==> src/rtl/lcd_cmd_sequencer.sv <==
// Command-ROM sequencer for the LCD image controller: fetches opcodes, issues
// them under the busy/done handshake and guards each wait with a watchdog.
module lcd_cmd_sequencer #(
  parameter int         ADDR_W   = 4,
  parameter logic [3:0] END_CODE = 4'hF,
  parameter int         WDOG_MAX = 255
) (
  input  logic              clk,
  input  logic              reset,
  input  logic              start,
  input  logic [3:0]        CMD_Q,
  output logic              CMD_rd,
  output logic [ADDR_W-1:0] CMD_A,
  input  logic              busy,
  input  logic              done,
  output logic [3:0]        cmd,
  output logic              cmd_valid,
  output logic              seq_busy,
  output logic              seq_done,
  output logic              err
);

  typedef enum logic [3:0] {
    ST_IDLE      = 4'd0,
    ST_FETCH     = 4'd1,
    ST_DECODE    = 4'd2,
    ST_WAIT_RDY  = 4'd3,
    ST_ISSUE     = 4'd4,
    ST_GAP       = 4'd5,
    ST_WAIT_DONE = 4'd6,
    ST_END       = 4'd7,
    ST_ERR       = 4'd8
  } state_t;

  localparam logic [ADDR_W-1:0] ADDR_LAST = {ADDR_W{1'b1}};
  localparam logic [ADDR_W-1:0] ADDR_ONE  = {{(ADDR_W-1){1'b0}}, 1'b1};
  localparam logic [7:0]        WDOG_LAST = 8'(WDOG_MAX - 32'sd1);

  state_t            state_r, state_s;
  logic              cmd_rd_r, cmd_rd_s;
  logic [ADDR_W-1:0] cmd_a_r, cmd_a_s;
  logic [3:0]        cmd_r, cmd_s;
  logic              cmd_valid_r, cmd_valid_s;
  logic              seq_busy_r, seq_busy_s;
  logic              seq_done_r, seq_done_s;
  logic              err_r, err_s;
  logic [7:0]        wdog_r, wdog_s;

  // Next-state and next-output logic; cmd_valid defaults low so every strobe lasts one cycle.
  always_comb begin
    state_s     = state_r;
    cmd_rd_s    = cmd_rd_r;
    cmd_a_s     = cmd_a_r;
    cmd_s       = cmd_r;
    cmd_valid_s = 1'b0;
    seq_busy_s  = seq_busy_r;
    seq_done_s  = seq_done_r;
    err_s       = err_r;
    wdog_s      = wdog_r;
    case (state_r)
      ST_IDLE: begin
        if (start) begin
          cmd_a_s    = {ADDR_W{1'b0}};
          cmd_rd_s   = 1'b1;
          seq_busy_s = 1'b1;
          seq_done_s = 1'b0;
          err_s      = 1'b0;
          state_s    = ST_FETCH;
        end else begin
          state_s = ST_IDLE;
        end
      end
      ST_FETCH: begin
        cmd_rd_s = 1'b0;
        state_s  = ST_DECODE;
      end
      ST_DECODE: begin
        if (CMD_Q == END_CODE) begin
          state_s = ST_END;
        end else begin
          cmd_s   = CMD_Q;
          state_s = ST_WAIT_RDY;
        end
      end
      ST_WAIT_RDY: begin
        if (!busy) begin
          cmd_valid_s = 1'b1;
          state_s     = ST_ISSUE;
        end else if (wdog_r == WDOG_LAST) begin
          state_s = ST_ERR;
        end else begin
          wdog_s = wdog_r + 8'd1;
        end
      end
      ST_ISSUE: begin
        // opcode 0 is an image write, which ends the script once done arrives
        if (cmd_r == 4'd0) begin
          state_s = ST_WAIT_DONE;
        end else begin
          state_s = ST_GAP;
        end
      end
      ST_GAP: begin
        if (cmd_a_r == ADDR_LAST) begin
          state_s = ST_END;
        end else begin
          cmd_a_s  = cmd_a_r + ADDR_ONE;
          cmd_rd_s = 1'b1;
          state_s  = ST_FETCH;
        end
      end
      ST_WAIT_DONE: begin
        if (done) begin
          state_s = ST_END;
        end else if (wdog_r == WDOG_LAST) begin
          state_s = ST_ERR;
        end else begin
          wdog_s = wdog_r + 8'd1;
        end
      end
      ST_END: begin
        seq_busy_s = 1'b0;
        seq_done_s = 1'b1;
        state_s    = ST_IDLE;
      end
      ST_ERR: begin
        seq_busy_s = 1'b0;
        err_s      = 1'b1;
        state_s    = ST_IDLE;
      end
      default: begin
        state_s = ST_IDLE;
      end
    endcase
    if (state_s != state_r) begin
      wdog_s = 8'd0;
    end else begin
      wdog_s = wdog_s;
    end
  end

  // State and registered-output update with synchronous reset.
  always_ff @(posedge clk) begin
    if (reset) begin
      state_r     <= ST_IDLE;
      cmd_rd_r    <= 1'b0;
      cmd_a_r     <= {ADDR_W{1'b0}};
      cmd_r       <= 4'd0;
      cmd_valid_r <= 1'b0;
      seq_busy_r  <= 1'b0;
      seq_done_r  <= 1'b0;
      err_r       <= 1'b0;
      wdog_r      <= 8'd0;
    end else begin
      state_r     <= state_s;
      cmd_rd_r    <= cmd_rd_s;
      cmd_a_r     <= cmd_a_s;
      cmd_r       <= cmd_s;
      cmd_valid_r <= cmd_valid_s;
      seq_busy_r  <= seq_busy_s;
      seq_done_r  <= seq_done_s;
      err_r       <= err_s;
      wdog_r      <= wdog_s;
    end
  end

  assign CMD_rd    = cmd_rd_r;
  assign CMD_A     = cmd_a_r;
  assign cmd       = cmd_r;
  assign cmd_valid = cmd_valid_r;
  assign seq_busy  = seq_busy_r;
  assign seq_done  = seq_done_r;
  assign err       = err_r;

endmodule

==> config.mk <==
export PLATFORM = ihp-sg13g2
export DESIGN_NAME = lcd_cmd_sequencer
export DESIGN_NICKNAME = d
export VERILOG_FILES = /design/src/rtl/lcd_cmd_sequencer.sv
export SDC_FILE = /design/constraint.sdc
export NUM_CORES = 1
export LEC_CHECK = 0
export ABC_AREA = 1
export CELL_PAD_IN_SITES_DETAIL_PLACEMENT = 2
export CELL_PAD_IN_SITES_GLOBAL_PLACEMENT = 2
export CORE_MARGIN = 22
export CORE_UTILIZATION = 43
export CTS_BUF_LIST = sg13g2_buf_4
export CTS_CLUSTER_DIAMETER = 30
export DETAILED_ROUTE_END_ITERATION = 8
export DONT_BUFFER_PORTS = 1
export GPL_TIMING_DRIVEN = 0
export PLACE_DENSITY_LB_ADDON = 0.1
export SLEW_MARGIN = 20
export SYNTH_ARGS = -nofsm -noshare
export SYNTH_HDL_FRONTEND = slang
export SYNTH_SLANG_ARGS = --single-unit
==> constraint.sdc <==
create_clock -name clk -period 3.5 [get_ports clk]
set_clock_uncertainty 0.2 [all_clocks]
set_input_delay 0.35 -clock clk [delete_from_list [all_inputs] [get_ports clk]]
set_output_delay 0.35 -clock clk [all_outputs]
set_load 0.005 [all_outputs]
Word-level counts from Yosys, hierarchy flattened
Index checks and enable logic that the tools add are counted.
Operators by class
  mux-type cells: 23
  reductions and logical operators: 18
  eq/ne operators: 16
  add/subtract/negate cells: 2
  bitwise logic cells: 2
Operators with widths (number)
  $pmux W4 S7: 1
  $mux W8: 3
  $mux W4: 5
  $eq A4 B3 Y1 const B: 4
  $pmux W8 S2: 1
  $eq A4 B4 Y1 const B: 3
  $reduce_bool A2 Y1: 5
  $reduce_and A3 Y1: 3
  $add A8 B1 Y8 const B: 1
  $eq A4 B2 Y1 const B: 2
  $eq A8 B8 Y1 const B: 1
  $logic_not A4 Y1: 2
  $ne A2 B2 Y1 const B: 4
  $pmux W4 S2: 1
  $reduce_and A2 Y1: 4
  $mux W3: 2
  $pmux W1 S2: 3
  $reduce_or A2 Y1: 3
  $mux W1: 5
  $add A4 B1 Y4 const B: 1
  $eq A4 B1 Y1 const B: 1
  $ne A4 B4 Y1: 1
  $pmux W1 S3: 1
  $reduce_bool A3 Y1: 1
  other kinds (2): 3
Word-level totals
  output and inout bits: 13
  flip-flop bits (word level): 25
  word-level logic and storage cells: 70
  input bits: 9

Depth between registers and ports, before layout
Gate-level depths: netlist (run 1).
  depth after elaboration: 6
  mapped depth: 12
  depth with buffers taken out: 12

Worst setup path after synthesis (run 1)
Ideal clock, no wire load.
  kind: input-to-reg
  start point: in busy
  end point: reg wdog_r[0]
  path buffers: 1
  setup time: 0.131 ns
  data arrival time: 0.982 ns
  data required time: 3.169 ns
  setup slack: 2.187 ns
  cell stages on the path: 9
  cell sequence: inv_1 -> nor3_1 -> nand2_1 -> nand2_2 -> nor2_2 -> nand3_1 -> nand3_1 -> buf_2 -> nor3_1
On the way
  cells in the longest elaborated chain, start to end: 4
  elaborated cells between the ends (all ways): 6
  classes of those cells: eq/ne (2); mux (2); reduce/logical (2)
Ends and longest elaborated chain
  start: declaration: line 14  | input logic busy,
  $mux W4: line 86  | if (!busy) begin
  $pmux W4 S7: line 60  | case (state_r)
  $ne A4 B4 Y1: line 135  | if (state_s != state_r) begin
  $reduce_or A2 Y1 (no line)
  end signal: assignment: line 163  | wdog_r <= wdog_s;
  end: declaration: line 47  | logic [7:0] wdog_r, wdog_s;
Several ways; a longest one is shown, not always the timed one.
A chain may end at the register's enable or synchronous reset.

Final worst setup path (run 1)
  start point: reg state_r[1]
  end point: reg wdog_r[6]
On the way
  cells in the longest elaborated chain, start to end: 5
  elaborated cells between the ends (all ways): 18
  classes of those cells: eq/ne (9); mux (5); reduce/logical (4)
Ends and longest elaborated chain
  start: declaration: line 39  | state_t state_r, state_s;
  start signal: assignment: line 155  | state_r <= state_s;
  $mux W4: line 89, 115
  $mux W4, on equally long branches: line 113, 86
  $pmux W4 S7: line 60
  $ne A4 B4 Y1: line 135
  $reduce_or A2 Y1 (no line)
Several ways; a longest one is shown, not always the timed one.

==> results of run 1 <==
## power by group through the flow
| stage | clock (µW) | sequential, µW | combinational [µW] |
|---|---|---|---|
| 6_report | 122 | 427 | 114 |
| 5_1_grt | 137 | 429 | 130 |
| 4_1_cts | 127 | 428 | 114 |
| 3_5_place_dp | 0 | 434 | 114 |
| 3_3_place_gp | 0 | 433 | 107 |
| 2_1_floorplan | 0 | 427 | 84.8 |
## cell families after synthesis
group / after synthesis / share of synthesized area
and+or+nand+nor: 100 / 0.333
AOI/OAI and AO/OA: 28 / 0.0990
buffers and inverters: 26 / 0.0632
DFF: 25 / 0.474
xor gates and xnor gates: 5 / 0.0281
other: 1 / 0.00281
## through the flow
step	instance area (µm²)	setup slack (ps)	hold slack (ps)	power, µW
2_1_floorplan	2760	2190	77.6	512
5_1_grt	2850	1700	88.7	695
3_3_place_gp	2760	2000	104	539
3_5_place_dp	2770	1890	109	547
6_report	2850	1840	102	662
4_1_cts	2850	1870	98.7	668
## cell usage in the layout, fill, tap and decap left out, drive strengths merged
cell	netlist	layout
a21oi	19	19
a22oi	1	1
and2	1	1
and3	1	1
buf	2	8
dfrbpq	25	25
inv	24	27
nand2	39	39
nand2b	7	7
nand3	11	11
nand4	3	3
nor2	21	21
nor2b	3	3
nor3	14	14
o21ai	8	8
tiehi	1	25
xnor2	4	4
xor2	1	1
## layer usage
layer	up-vias	global-route usage
Metal5	-	0
Metal4	0	0
Metal3	8	0.0797
Metal2	562	0.151
Metal1	659	-
## worst reg2reg max path, stage delays in order (launching register included)
cell	delay (ps)
dfrbpq_1	280
nand2_1	150
nor3_1	200
nand2_1	130
nand2_2	70
nor2_2	50
nand3_1	50
nand3_1	130
buf_2	150
nor3_1	130
## sequential cells by signal, summed over array words and instances (netlist names)
| signal | cells |
|---|---|
| wdog_r | 8 |
| CMD_A | 4 |
| cmd | 4 |
| state_r | 4 |
| CMD_rd | 1 |
| cmd_valid | 1 |
| err | 1 |
| seq_busy | 1 |
| seq_done | 1 |
## worst max path at each step
stage	slack (ps)	endpoint	cells after the start
after global routing	1700	wdog_r[6]	10
after CTS	1870	wdog_r[6]	11
after global placement	2000	wdog_r[7]	10
after floorplan	2190	wdog_r[0]	9
after detailed placement	1890	wdog_r[1]	9
final	1840	wdog_r[6]	9
## area by class of cell
class	instances	area share
Sequential cell	25	0.429
Multi-Input combinational cell	133	0.416
Tie cell	25	0.0636
Inverter	24	0.0515
Clock buffer	5	0.0254
Clock inverter	3	0.00572
Buffer	2	0.00572
Timing Repair Buffer	1	0.00254
==> impl_metrics.ini, run 1 <==
[run_status]
status = finished clean

[global_route]
grt_pass1_vias = 1379
grt_max_degree = 9
overflow = 0
gr-usage-all-layers = 0.0552
grt_pass1_wl_um = 8820
antenna_found_initial = 0

[critical_path]
path_class = reg -> reg
arrival_ps = 1520
reg2reg_depth = 9
reg2reg_slack_ps = 1840
critical_path.top_delay_family = simple AND/OR/NAND/NOR gates
cp_num_buf_inv = 1
r2r_end = wdog_r[6]
cp_slowest_cell = dfrbpq_1
crit_path_max_incr_delay_ps = 280
crit_start = state_r[1]
crit_fanout = 8
startpoint_type = flop
worstPathRequired_ps = 3350
rr_startpoint = state_r[1]
path_cells = nand2_1 > nor3_1 > nand2_1 > nand2_2 > nor2_2 > nand3_1 > nand3_1 > buf_2 > nor3_1
cp-end-kind = flop

[finish]
nFillCells = 418
register_area_um2 = 1220
nets = 226
postLayoutCoreUtil = 0.489
syn2layout_area_growth_pct = 10.5
multi_input_area_um2 = 1190
drive_gt1_frac = 0.110
stdcell_count = 218
diodes = 0

[routing]
metal3_length_um = 2260
num_vias = 1229
route.metal4.wl_um = 39
drt_pre_antenna_iters = 4
wire_per_inst_um = 24.8
viasPerCell = 5.64
wl_metal2_um = 3100
top_layer = Metal4
finalWirelength_um = 5400
drt_iter0_drc = 64
detail-route-antenna-nets = 0
drc = 0

[power_and_ir_drop]
power_density_nw_per_um2 = 232
comb_power_share = 0.172
power.net_switching_uw = 161
power_frac_clock = 0.184
p_int_uw = 501
ir_drop_uv = 1020
seqPwrFrac = 0.645
p_sw_frac = 0.243
leakagePower_uw = 0.184

[synth]
synth_area_leaders = dfrbpq_1 47%, nand2_1 9.0%, a21oi_1 6.7%, nor2_1 4.8%, nor3_1 4.6%
yosys.area.top_type_share = 0.474
synth_cell_types = 25
synth-seq-cells = 25
netlist_area_um2 = 2580
yosys.cell_count.top_type = nand2_1
yosys.area.top_type = dfrbpq_1
synth_flop_cell = dfrbpq_1
yosysSeqAreaShare = 0.474
yosys-top-cells-count = 32 x nand2_1, 25 x dfrbpq_1, 19 x a21oi_1, 19 x inv_1, 17 x nor2_1
avgSynthCellArea_um2 = 14.0
yosysWarnings = 1
syn_inst = 185

[timing]
fin_crit_ps = 1660
finalSetupTns_ps = 0
fin_crit_sh = 0.476
setup_viol = 0
max_slew.worst_pin.slew_ps = 228
fmax_mhz = 601
rsz0062_at_grt = false
hold_viol = 0
slew_headroom = 0.909
drv_fanout = 0
slew_viol_final = 0

[cts]
cts_setup_buffers = 0
cts.repair.resized = 0
clkSlewWorstSetupHoldPaths_ps = 50
clkLatencyLatePin_ps = 200
cts_tree = done
cts_sinks = 25
hold_buffers = 0
htreeDepth = 2
numCtsBuffers = 5
clockBufferDepth = 2
cts_root_buf = buf_4

[die]
die_y_um = 122
die_w_um = 122
fp.coreArea_um2 = 5840
rows = 20
initial_core_util = 0.442
io-pin-count = 22
tap_cells = 0
die_area_um2 = 14800

[worst_hold_path]
holdPathEnd = cmd[3]
whs_path_depth = 2
hold_class = in -> reg
worstHoldStart = CMD_Q[3]

[flow_run]
cap_violations = 0

[placement]
dp_hpwl_um = 4400
place.gp.congestion = 0.477
port-buffer-count = 0
place_inst = 210
Note: power is estimated with default switching activity, not from simulation.
==> run 2: changes to the inputs <==
--- a/config.mk
+++ b/config.mk
@@ -9,7 +9,7 @@
 export CELL_PAD_IN_SITES_DETAIL_PLACEMENT = 2
 export CELL_PAD_IN_SITES_GLOBAL_PLACEMENT = 2
 export CORE_MARGIN = 22
-export CORE_UTILIZATION = 43
+export CORE_UTILIZATION = 36
 export CTS_BUF_LIST = sg13g2_buf_4
 export CTS_CLUSTER_DIAMETER = 30
 export DETAILED_ROUTE_END_ITERATION = 8
==> constraint.sdc (replaced) <==
create_clock -name clk -period 1.5 [get_ports clk]
set_clock_uncertainty 0.2 [all_clocks]
set_input_delay 0.15 -clock clk [delete_from_list [all_inputs] [get_ports clk]]
set_output_delay 0.15 -clock clk [all_outputs]
set_load 0.005 [all_outputs]
==> run 2 against run 1 <==
Effect of this change: the flow now finishes with violations (negative setup slack); die area up 12%; register-to-register slack worse by 1900 ps; maximum frequency up 6.5%; final area up 21%; total power rose to 2.6 times the previous value; critical path type unchanged.
==> impl_metrics.ini, run 2 (same netlist as run 1, synthesis figures left out) <==
[worst_hold_path]
hold_class = in -> reg

[die]
die_y_um = 129
io-pin-count = 22
rows = 22
initial_core_util = 0.368
die_w_um = 129
tap_cells = 0
die_area_um2 = 16600
fp.coreArea_um2 = 7030

[finish]
nFillCells = 479
stdcell_count = 262
diodes = 0
nets = 270
drive_gt1_frac = 0.237
layout_common_cells = 29 x buf_1, 25 x tiehi, 24 x nand2_1, 20 x inv_1
largest_register = wdog_r
largest_reg_flops = 8
multi_input_area_um2 = 1310
register_area_um2 = 1240
final_common_cell = buf_1
syn2layout_area_growth_pct = 34.2
design_area_um2 = 3470

[cts]
clkSlewWorstSetupHoldPaths_ps = 50
clkLatencyLatePin_ps = 190
numCtsBuffers = 5
cts_tree = done
cts_root_buf = buf_4
cts_sinks = 25
htreeDepth = 2
clockBufferDepth = 2

[timing]
rsz0062_at_grt = true
max_slew.worst_pin.slew_ps = 260
slew_viol_final = 0
setup_viol = 8
drv_fanout = 0
finalSetupTns_ps = -400
setup_ws_ps = -63.3
hold_viol = 0
fmax_mhz = 640
slew_headroom = 0.896
fin_crit_sh = 1.04
whs_ps = 20.4
fin_crit_ps = 1560

[routing]
route.metal4.wl_um = 88
wl_metal2_um = 3790
num_vias = 1395
metal3_length_um = 2540
viasPerCell = 5.32
finalWirelength_um = 6420
detail-route-antenna-nets = 0
drt_pre_antenna_iters = 4
drc = 0
drt_iter0_drc = 52
wire_per_inst_um = 24.5

[global_route]
grt_pass1_vias = 1433
gr-usage-all-layers = 0.0503
grt_pass1_wl_um = 9090
antenna_found_initial = 0
grt_max_degree = 9
overflow = 0

[critical_path]
path_cells = inv_1 > nand2_1 > nor2_2 > nand2_2 > buf_1 > nand2_1 > nand2_1 > a21oi_1 > nand3_1 > nand2_2 > nand2_2 > buf_8 > nor3_1
arrival_ps = 1430
cp-end-kind = flop
reg2reg_slack_ps = -60
startpoint_type = flop
crit_fanout = 8
worstPathRequired_ps = 1360
crit_path_max_incr_delay_ps = 210
path_class = reg -> reg
cp_slowest_cell = dfrbpq_2

[placement]
port-buffer-count = 0
dp_hpwl_um = 4400
place.gp.congestion = 0.479
place_inst = 210
dpl_cell_area_um2 = 2770

[power_and_ir_drop]
leakagePower_uw = 0.229
power_density_nw_per_um2 = 497
ir_drop_uv = 2790

[run_status]
violations = negative setup slack
status = finished with violations

[flow_run]
cap_violations = 0
## run 2: what timing repair did
action / 4_1_cts / 5_1_grt
hold endpoints to repair: 12 / 0
pin swaps: 5 / 16
hold buffers: 12 / 0
resized for setup: 10 / 26
setup buffers: 6 / 26
setup endpoints to repair: 11 / 11
## run 2: critical path: cells and delay by family (launching register included)
| family | cells | cell delay (ps) |
|---|---|---|
| buffers and inverters | 3 | 220 |
| AO/OA/AOI/OAI | 1 | 150 |
| AND/OR/NAND/NOR | 9 | 650 |
| flip-flops | 1 | 210 |
## run 2: routing by layer
layer / track usage / part of all wire / up-vias
Metal1: - / - / 749
Metal5: 0 / 0 / -
Metal3: 0.0756 / 0.40 / 9
Metal4: 0 / 0.014 / 0
Metal2: 0.133 / 0.59 / 637
## run 2: worst paths after layout
kind,startpoint,endpoint,depth (start not counted)
worst max-delay path,wdog_r[0],wdog_r[0],13
worst min-delay path,start,err,4
worst max register to register,wdog_r[0],wdog_r[0],13
worst min register to register,CMD_rd,CMD_rd,2
## run 2: area by class of cell
class / instances / share of cell area
flip-flops and latches: 25 / 0.356
repair buffers: 45 / 0.136
clock inverters: 3 / 0.00471
tie cells: 25 / 0.0523
inverters: 24 / 0.0434
plain buffers: 2 / 0.00890
clock buffers: 5 / 0.0209
multi-input cells: 133 / 0.378
## run 2: metrics by stage
step	util	power [µW]	setup WS [ps]
floorplan	-	1190	220
global placement	0.393	1260	-31.7
detailed placement	0.394	1280	-99.1
CTS	0.448	1600	3.82
global route	0.494	1810	-145
finish	0.494	1720	-63.3
## run 2: power breakdown
part	switching, µW	internal (µW)	total [µW]
Clock	153	130	282
Sequential	37.3	965	1000
Combinational	247	193	440
==> run 3: changes to the inputs <==
--- a/config.mk
+++ b/config.mk
@@ -15,6 +15,7 @@
 export DETAILED_ROUTE_END_ITERATION = 8
 export DONT_BUFFER_PORTS = 1
 export GPL_TIMING_DRIVEN = 0
+export HOLD_SLACK_MARGIN = 0.15
 export PLACE_DENSITY_LB_ADDON = 0.1
 export SLEW_MARGIN = 20
 export SYNTH_ARGS = -nofsm -noshare
==> run 3 against run 2 <==
Effect of this change: the run still ends with negative setup slack unresolved; routed wire length is 13% higher; critical path depth is 2 lower; cell count is 3.8% higher; global-route usage is 0.16 points higher; worst setup slack worse by 9.1 ps; maximum frequency is 0.58% lower.
==> impl_metrics.ini, run 3 (same netlist as run 1, synthesis figures left out) <==
[run_status]
status = finished with violations
violations = negative setup slack

[critical_path]
worstPathRequired_ps = 1360
path_class = reg -> reg
reg2reg_slack_ps = -70
startpoint_type = flop
cp-end-kind = flop
rr_startpoint = state_r[1]
crit_fanout = 8
crit_start = state_r[1]
arrival_ps = 1440
reg2reg_depth = 11

[cts]
clkLatencyLatePin_ps = 190
clockBufferDepth = 2
cts_tree = done
cts_root_buf = buf_4
htreeDepth = 2
numCtsBuffers = 5
cts_sinks = 25
clkSlewWorstSetupHoldPaths_ps = 50

[die]
die_w_um = 129
initial_core_util = 0.368
tap_cells = 0
die_area_um2 = 16600
io-pin-count = 22
die_y_um = 129
fp.coreArea_um2 = 7030
rows = 22

[timing]
fin_crit_sh = 1.05
drv_fanout = 0
fmax_mhz = 636
fin_crit_ps = 1570
setup_viol = 9
rsz0062_at_grt = true
max_slew.worst_pin.slew_ps = 312
setup_ws_ps = -72.4
slew_viol_final = 0
hold_viol = 0
finalSetupTns_ps = -479
slew_headroom = 0.876

[routing]
finalWirelength_um = 7230
detail-route-antenna-nets = 0
drt_iter0_drc = 76
drc = 0
drt_pre_antenna_iters = 5
num_vias = 1509
wire_per_inst_um = 26.6
viasPerCell = 5.55

[power_and_ir_drop]
power_density_nw_per_um2 = 493
leakagePower_uw = 0.225
power.net_switching_uw = 469
p_int_uw = 1310
seqPwrFrac = 0.563
ir_drop_uv = 7080
p_sw_frac = 0.263
comb_power_share = 0.280
power_frac_clock = 0.157

[placement]
dpl_worst_slack_ps = -99.1
port-buffer-count = 0
place.gp.congestion = 0.479
dp_hpwl_um = 4400

[finish]
drive_gt1_frac = 0.232
nFillCells = 473
final_common_cell = buf_1
nets = 280
largest_reg_flops = 8
layout_common_cells = 33 x buf_1, 25 x tiehi, 24 x nand2_1, 20 x dlygate4sd3_1
syn2layout_area_growth_pct = 40.0
diodes = 0
largest_register = wdog_r

[flow_run]
cap_violations = 0

[global_route]
grt_pass1_vias = 1481
grt_max_degree = 9
overflow = 0
grt_pass1_wl_um = 9420
antenna_found_initial = 0
gr-usage-all-layers = 0.0518

[worst_hold_path]
whs_path_depth = 2
worstHoldStart = CMD_A[0]
hold_class = reg -> reg
==> run 3: cell type report <==
cell class,instances,area (µm²),share of cell area
inverter,24,156,0.0432
multi-input combinational,133,1310,0.361
tie,25,181,0.0502
clock inverter,3,16.3,0.00452
timing repair buffer,55,611,0.169
sequential,25,1240,0.343
clock buffer,5,72.6,0.0201
buffer,2,30.8,0.00853
==> run 3: worst paths after layout <==
path / endpoint
setup / recovery: wdog_r[0]
hold / removal: CMD_A[0]
setup reg to reg: wdog_r[0]
hold reg to reg: CMD_A[0]
==> run 3: per-layer routing <==
| layer | vias to the layer above | track usage | routed length [µm] |
|---|---|---|---|
| Metal1 | 771 | - | - |
| Metal2 | 715 | 0.139 | 4420 |
| Metal3 | 21 | 0.0765 | 2670 |
| Metal4 | 2 | 0 | 133 |
| Metal5 | - | 0 | 3 |
==> run 3: critical path: stages (launching register included) <==
cell      delay (ps)
dfrbpq_2         250
nor2_2            80
inv_1             70
nor2_2            60
nand2_2           50
nand3_1          100
nor2_2           120
nand2_2           70
nand2_1           50
nand3_1          150
buf_8            140
nor3_1            90
==> run 3: repair_timing <==
item                                    CTS  global route
gates resized for setup                  10            29
hold endpoints to repair                 25             0
endpoints found under the setup margin   11            14
pin swaps                                 5            14
hold buffers                             20             0
setup buffers                             6            28
==> run 3: power by group through the flow <==
stage                     registers, µW  logic [µW]  clock network (µW)
after global placement             1010         252                   0
after floorplan                     997         198                   0
after CTS                           997         342                 295
final                              1000         499                 280
after detailed placement           1010         267                   0
after global routing               1010         539                 318
==> run 3: per-stage QoR <==
stage          power (µW)  area, µm²  instances  utilization  hold WS (ps)
2_1_floorplan        1190       2760        209            -          76.3
3_3_place_gp         1260       2760        209        0.393          95.8
3_5_place_dp         1280       2770        210        0.394           103
4_1_cts              1630       3270        244        0.466           158
5_1_grt              1860       3620        272        0.515           186
6_report             1780       3620        272        0.515           146
